==> config.mk <==
export PLATFORM = ihp-sg13g2
export DESIGN_NAME = seq_multiplier
export DESIGN_NICKNAME = d
export VERILOG_FILES = /design/src/rtl/mult_pkg.sv /design/src/rtl/mag_extract.sv /design/src/rtl/seq_multiplier.sv
export SDC_FILE = /design/constraint.sdc
export NUM_CORES = 1
export LEC_CHECK = 0
export ABC_AREA = 1
export BUFFER_PORTS_ARGS = -buffer_cell sg13g2_buf_2
export CAP_MARGIN = 20
export CORE_MARGIN = 18
export CORE_UTILIZATION = 45
export CTS_BUF_LIST = sg13g2_buf_4 sg13g2_buf_8
export CTS_CLUSTER_SIZE = 6
export DETAILED_ROUTE_END_ITERATION = 6
export MAX_ROUTING_LAYER = Metal4
export PLACE_DENSITY = 0.65
export SETUP_SLACK_MARGIN = 0.2
export SLEW_MARGIN = 20
export SYNTH_ARGS = -nofsm -noshare
export SYNTH_HDL_FRONTEND = slang
export SYNTH_SLANG_ARGS = --single-unit
==> constraint.sdc <==
create_clock -name clkin -period 1.8 [get_ports clkin]
set_input_delay 0.36 -clock clkin [delete_from_list [all_inputs] [get_ports clkin]]
set_output_delay 0.36 -clock clkin [all_outputs]
set_load 0.03 [all_outputs]
==> src/rtl/mult_pkg.sv <==
// Shared types and helpers for the sequential shift-add multiplier.
package mult_pkg;
    typedef enum logic [1:0] {IDLE, CALC, FIN, DONE} state_t;

    localparam int FMT_SIGNMAG = 0;
    localparam int FMT_TWOS    = 1;

    // Iteration counter width: ceil(log2(w)), never narrower than one bit.
    function automatic int cnt_width(input int w);
        return (w <= 2) ? 1 : $clog2(w);
    endfunction
endpackage

==> src/rtl/mag_extract.sv <==
// Splits an operand into its sign and unsigned WIDTH-bit magnitude.
module mag_extract
    import mult_pkg::*;
#(
    parameter int WIDTH  = 8,
    parameter int IN_FMT = FMT_SIGNMAG
) (
    input  logic [WIDTH-1:0] x,
    output logic             neg,
    output logic [WIDTH-1:0] mag
);
    assign neg = x[WIDTH-1];

    generate
        if (IN_FMT == FMT_TWOS) begin : g_twos
            // The most negative value maps to 2^(WIDTH-1), still representable unsigned.
            assign mag = neg ? -x : x;
        end else begin : g_signmag
            assign mag = {1'b0, x[WIDTH-2:0]};
        end
    endgenerate
endmodule

==> src/rtl/seq_multiplier.sv <==
// Multi-cycle shift-add multiplier with valid/ready handshakes on both sides.
module seq_multiplier
    import mult_pkg::*;
#(
    parameter int WIDTH      = 8,
    parameter int IN_FMT     = FMT_SIGNMAG,
    parameter int EARLY_TERM = 0
) (
    input  logic               clkin,
    input  logic               rst_n,
    input  logic               in_valid,
    output logic               in_ready,
    input  logic [WIDTH-1:0]   a_in,
    input  logic [WIDTH-1:0]   b_in,
    output logic               out_valid,
    input  logic               out_ready,
    output logic [2*WIDTH-1:0] product,
    output logic               sign
);
    localparam int CW = cnt_width(WIDTH);
    localparam int PW = 2 * WIDTH;

    state_t            state, state_nxt;
    logic [PW-1:0]     ma, acc, acc_nxt;
    logic [WIDTH-1:0]  mb, mb_sh;
    logic [CW-1:0]     cnt;
    logic              sgn, last;
    logic              neg_a, neg_b;
    logic [WIDTH-1:0]  mag_a, mag_b;

    mag_extract #(.WIDTH(WIDTH), .IN_FMT(IN_FMT)) u_mag_a (.x(a_in), .neg(neg_a), .mag(mag_a));
    mag_extract #(.WIDTH(WIDTH), .IN_FMT(IN_FMT)) u_mag_b (.x(b_in), .neg(neg_b), .mag(mag_b));

    assign in_ready  = (state == IDLE);
    assign out_valid = (state == DONE);

    always_comb begin
        acc_nxt = mb[0] ? acc + ma : acc;
        mb_sh   = mb >> 1;
        last    = (cnt == CW'(WIDTH - 1)) || ((EARLY_TERM != 0) && (mb_sh == '0));
    end

    always_comb begin
        state_nxt = state;
        case (state)
            IDLE: if (in_valid)  state_nxt = CALC;
            CALC: if (last)      state_nxt = FIN;
            FIN:                 state_nxt = DONE;
            DONE: if (out_ready) state_nxt = IDLE;
            default:             state_nxt = IDLE;
        endcase
    end

    always_ff @(posedge clkin or negedge rst_n) begin
        if (!rst_n) state <= IDLE;
        else        state <= state_nxt;
    end

    always_ff @(posedge clkin or negedge rst_n) begin
        if (!rst_n) begin
            ma      <= '0;
            mb      <= '0;
            acc     <= '0;
            cnt     <= '0;
            sgn     <= 1'b0;
            product <= '0;
            sign    <= 1'b0;
        end else begin
            case (state)
                IDLE: if (in_valid) begin
                    ma  <= {{WIDTH{1'b0}}, mag_a};
                    mb  <= mag_b;
                    sgn <= neg_a ^ neg_b;
                    acc <= '0;
                    cnt <= '0;
                end
                CALC: begin
                    acc <= acc_nxt;
                    ma  <= ma << 1;
                    mb  <= mb_sh;
                    cnt <= cnt + CW'(1);
                end
                FIN: begin
                    // A zero magnitude never carries a sign (kills sign-magnitude -0).
                    if (acc == '0) begin
                        product <= '0;
                        sign    <= 1'b0;
                    end else begin
                        product <= sgn ? -acc : acc;
                        sign    <= sgn;
                    end
                end
                default: ;
            endcase
        end
    end
endmodule

---- Yosys cells after proc, flatten, opt, wreduce, memory -nomap -nowiden ----
Index checks and enable logic that the tools add are counted.
storage, ports and cells
  bits in registers ....................... 63
  input port bits ......................... 20
  output and inout bits ................... 19
cells by class
  $add $sub $neg .......................... 3
  equal/unequal tests ..................... 8
  muxes and demuxes ....................... 16
  bitwise logic cells ..................... 1
  reductions and logical operators ........ 7
operators by type and width
  cell                   number
  $mux W16               5
  $pmux W16 S2           2
  $add A16 B16 Y16       1
  $logic_not A16 Y1      1
  $neg A16 Y16           1
  $pmux W8 S2            1
  $mux W8                1
  $pmux W2 S4            1
  $mux W2                3
  $ne A2 B2 Y1 const B   3
  $pmux W3 S2            1
  $reduce_and A3 Y1      2
  $eq A2 B2 Y1 const B   2
  $reduce_and A2 Y1      2
  $add A3 B1 Y3 const B  1
  $eq A3 B3 Y1 const B   1
  $mux W3                1
  $eq A2 B1 Y1 const B   1
  $logic_not A2 Y1       1
  $ne A2 B1 Y1 const B   1
  $reduce_bool A2 Y1     1
  $mux W1                1
  $xor A1 B1 Y1          1

---- Depth between registers and ports, before layout ----
  depth in word-level cells ............... 3
  gate-level depth with buffers ........... 20
  mapped depth without buffers ............ 20

---- Cells and area by module ----
From an unflattened synthesis, not the netlist that was laid out.
unflattened totals
  cells, all modules ...................... 460
  area total of the unflattened synthesis .. 6388.5 µm²
by module, submodules not included
  module          instances  cells an instance  area an instance (µm²)  sequential area each (µm²)
  seq_multiplier  1          440                6243.3                  3086.3
  mag_extract     2          10                 72.6                    0.0

---- Worst setup path before layout ----
No wires, ideal clock.
  path type ............................... flip-flop to flip-flop
  start point ............................. register acc[1]
  end point ............................... register product[15]
  setup time .............................. 0.126 ns
  arrival ................................. 1.511 ns
  required time ........................... 1.674 ns
  setup slack ............................. 0.163 ns
  stages on the path, launching flop included .. 17
  period minus slack after synthesis ...... 1.637 ns
  path through ............................ dfrbpq_1 > inv_2 > nand3_1 > nand2b_2 > nor2_2 > nand2_2 > nor2_2 > nand3_1 > nor2_2 > inv_1 > o21ai_1 > nand2_2 > o21ai_1 > o21ai_1 > a21oi_2 > xor2_1 > a21oi_1
between the ends
  longest elaborated chain between the ends .. 3
ends and longest elaborated chain
  what                      RTL line              source
  start: declaration        seq_multiplier.sv:24  logic [PW-1:0] ma, acc, acc_nxt;
  start signal: assignment  seq_multiplier.sv:78  acc <= acc_nxt;
  $neg A16 Y16              seq_multiplier.sv:89  product <= sgn ? -acc : acc;
  $mux W16                  seq_multiplier.sv:89
  $mux W16 *                seq_multiplier.sv:85  if (acc == '0) begin
  end signal: assignment    seq_multiplier.sv:89
  end: declaration          seq_multiplier.sv:17  output logic [2*WIDTH-1:0] product,
Every way passes the cells marked *; elsewhere a longest branch is shown, timed or not.
A chain may end at the register's enable or synchronous reset.

---- Worst setup path after layout ----
  start point ............................. register acc[1]
  end point ............................... register product[13]
Same word-level chain as after synthesis.

==> flow_results.org <==
** Setup path
- STA classifies the critical path startpoint as a flip-flop.
- In this run the worst path has a maximum fanout of 3.
- Kind of end point of the critical path :: flip-flop
- Critical path class :: reg2reg
- Req. time, crit path :: around 2 ns
- R2R setup slack :: -0.09 ns
- STA puts the critical path data arrival time at about 2.1 ns.

** Finish
- Final standard cell utilization of the core :: 0.628
- Area growth, synth to finish :: 34.7%
- In the final design database the tool counted between 600 and 700 nets.
- Post-route standard cell area excluding fillers :: just over 8000 um^2
- Top library cells by usage in the layout, fill and taps aside :: sg13g2_buf_1, sg13g2_nand2_1, sg13g2_inv_1
- Commonest non-fill, non-tap cell in the layout :: sg13g2_buf_1
- In the final layout, the share of cells above drive strength 1 is 0.150.
- Antenna cell count :: 0

** Yosys
- Part of the Yosys area used for sequential elements :: 0.493
- Combined area of all synthesized cells :: about 6200 um^2
- After synthesis, the mean cell area works out to 14.0 um^2.
- Counting flops and latches in the post-synthesis netlist gives 62.
- When the netlist entered floorplanning its net count stood at 461.
- YS warnings :: 1
- Post-synthesis instance total :: 441
- The synthesized netlist contains 23 unique library cells.
- Most instantiated flip-flop cell in the synthesis netlist :: sg13g2_dfrbpq_1

** Clocking
- For this design, the sink count on the clock tree is a little over 60.
- Clock latency on the worst-skew pair, taken at its later pin, is between 0.3 and 0.4 ns.
- Buffers inserted during clock tree synthesis total 17.
- Root Buffer Master :: sg13g2_buf_4
- TritonCTS built the clock tree.
- Reg clk slew, reported paths :: 0.03 ns
- CTS max path bufs :: 2
- H-Tree Depth :: 4

** Global routing
- Entering global routing, the biggest net connects 17 pins.
- The via count of the first global-routing pass came to around 3.6k.
- Number of antenna violations at the first check in global routing :: 0
- Metal3 track demand over resource in global routing :: 0.124
- After global routing, the most crowded layer is Metal2.
- Global-route total usage across every layer :: 0.112
- For this run, global-route usage on Metal4 was measured as 0.00627.
- The first global-routing pass estimated ~22,000 um of wire.
- The total overflow left after global routing is 0.
- For this run, global-route usage on Metal2 was measured as 0.201.

** Detailed routing
- Number of iterations in the first detailed-routing pass :: 4
- The detailed router finished its first iteration with between 200 and 300 violations.
- After detailed routing, the wire length on Metal2 is ~6700 um.
- Metal3 WL :: 5930 um
- The detail route stage leaves a number of antenna-violating nets equal to 0.
- WL/cell :: 20.3 um
- Summed over all layers, the routed wires come to about 14,000 um.
- Via density per instance :: roughly 5.5
- Summed over all nets, wire length on Metal4 after detailed routing comes to 1080 um.
- In the routed design, unresolved DRC markers number 0.
- Vias after detailed routing :: around 3.7k

** Floorplan
- After floorplanning, the core was sized to cover ~13,000 um^2.
- Die Wd :: 153 um
- For this configuration, the core starts out at a cell density of 0.466.
- After floorplanning, the core was divided into 30 placement rows.
- Count of pins on the block boundary :: 39
- Die Footprint :: about 23,000 um^2
- The design received a total of 0 well taps at floorplan.
- The die is between 150 and 200 um tall.

** Pwr
- Power spread over the standard cell area amounts to between 800 and 900 nW/um^2.
- Maximum VDD drop :: approximately 11 mV
- Lkg Pwr :: roughly 360 nW

** Placed design
- Port buffer count :: 38
- Pre-CTS WS :: about 0.00072 ns
- The placed instances occupy a cell area of approximately 6700 um^2.
- Routability congestion estimate :: ~0.60
- The HPWL after detailed placement is 8270 um.

** STA
- Setup repair after global routing could not meet its margin everywhere.
- Number of max-fanout violations in the final report :: 1
- Final critical-path share of the clock period :: 1.05
- Based on the critical path, the design can be clocked at up to around 530 MHz.
- Max-slew headroom at the worst pin :: 0.846
- On the final layout, the worst clock skew is between 0.005 and 0.006 ns.
- The final-report max-slew violation count was 0.
- After layout, the worst setup slack is -0.0926 ns.
- For the pin with the worst max-slew slack, the measured transition is just under 0.4 ns.
- For the finished layout, the period the worst path requires is ~1.9 ns.
- The number of hold-slack violations in the final timing report came to 0.
- Number of endpoints failing setup at the final stage :: 10

** Worst hold path
- Kind of path behind the tightest hold check :: in2reg

** Run status
- Violated checks :: max-fanout violations, negative setup slack
- The flow ran to the end, but the final reports show violations.

** Run
- Max-cap violations in this run came to 0.
cell usage after synthesis (2+ instances only):
cell type / n / share of area
sg13g2_inv_1: 57 / 0.050
sg13g2_inv_2: 2 / 0.0024
sg13g2_nand2b_1: 11 / 0.016
sg13g2_nand2_2: 4 / 0.0071
sg13g2_nor2_1: 42 / 0.049
sg13g2_nand3b_1: 4 / 0.0082
sg13g2_xor2_1: 6 / 0.014
sg13g2_nand2_1: 91 / 0.11
sg13g2_buf_1: 12 / 0.014
sg13g2_xnor2_1: 15 / 0.035
sg13g2_nor2b_1: 10 / 0.015
sg13g2_o21ai_1: 59 / 0.087
sg13g2_nand3_1: 20 / 0.029
sg13g2_nor2_2: 3 / 0.0053
sg13g2_dfrbpq_1: 62 / 0.49
sg13g2_a21oi_1: 36 / 0.053
per-stage QoR:
step | TNS (ns) | total power (W) | hold slack (ns) | cells
after floorplan | 0 | 0.00459 | 0.265 | 441
after global placement | 0 | 0.00523 | 0.279 | 507
after detailed placement | 0 | 0.00528 | 0.282 | 507
after CTS | 0 | 0.00708 | 0.186 | 668
after global routing | -2.18 | 0.00790 | 0.182 | 678
final | -0.577 | 0.00741 | 0.198 | 678
cell type report:
class                      count  area (um^2)
clock inverter                14         76.2
fill                         684         4920
inverter                      60          336
clock buffer                  17          392
sequential                    62         3040
timing repair buffer         218         1690
multi-input combinational    307         2770
logic make-up (layout without fill, tap and decap cells):
kind of cell	after synthesis	count (layout)	synth area share
AOI/OAI and AO/OA	99	99	0.148
DFF	62	62	0.493
xor gates and xnor gates	21	21	0.0494
and+or+nand+nor	187	187	0.241
buffers and inverters	72	309	0.0685
final timing paths:
check | endpoint | cells after the start | from
hold / removal | cnt[1]$_DFFE_PN0P_ | 2 | in_valid
setup reg to reg | product[13]$_DFFE_PN0P_ | 18 | acc[1]$_DFFE_PN0P_
max in group asynchronous | acc[2]$_DFFE_PN0P_ | 3 | rst_n
min in group asynchronous | state[1]$_DFFE_PN0P_ | 1 | rst_n
hold reg to reg | mb[6]$_DFFE_PN0P_ | 2 | mb[6]$_DFFE_PN0P_
setup / recovery | product[13]$_DFFE_PN0P_ | 18 | acc[1]$_DFFE_PN0P_
layer usage:
metal   share of wire  vias to the layer above
Metal3           0.43                      185
Metal1              -                     1911
Metal2           0.49                     1617
Metal4          0.078                        0
Metal5              0                        -
where the power goes:
part           switching (W)  internal [W]  total (W)
Combinational        0.00188       0.00143    0.00331
Clock               0.000417      0.000692    0.00111
Sequential          0.000276       0.00271    0.00299
repair_timing:
action | 4_1_cts | 5_1_grt
hold buffers | 0 | 0
resized for setup | 10 | 21
pin swaps | 11 | 14
setup buffers | 130 | 10
setup endpoints to repair | 7 | 23
state kept, by name, summed over array words and instances, names as in the netlist:
| name | count |
|---|---|
| cnt | 3 |
| product | 16 |
| mb | 7 |
| state | 2 |
| acc | 16 |
| sgn | 1 |
| ma | 16 |
| sign | 1 |
worst max-delay path, stage by stage, from the launching register on:
cell and delay (ns):
sg13g2_dfrbpq_2 0.20, sg13g2_inv_2 0.04, sg13g2_nand3_1 0.10, sg13g2_nand2b_2 0.15, sg13g2_nor2_2 0.10, sg13g2_nand2_2 0.07, sg13g2_nor2_2 0.07, sg13g2_nand3_1 0.12
sg13g2_nor2_2 0.09, sg13g2_inv_1 0.04, sg13g2_o21ai_1 0.15, sg13g2_nand2_2 0.09, sg13g2_o21ai_1 0.13, sg13g2_buf_1 0.10, sg13g2_buf_1 0.06, sg13g2_buf_1 0.06
sg13g2_buf_2 0.07, sg13g2_xnor2_1 0.08, sg13g2_a21oi_1 0.06
Power figures use the tool's default switching activity.
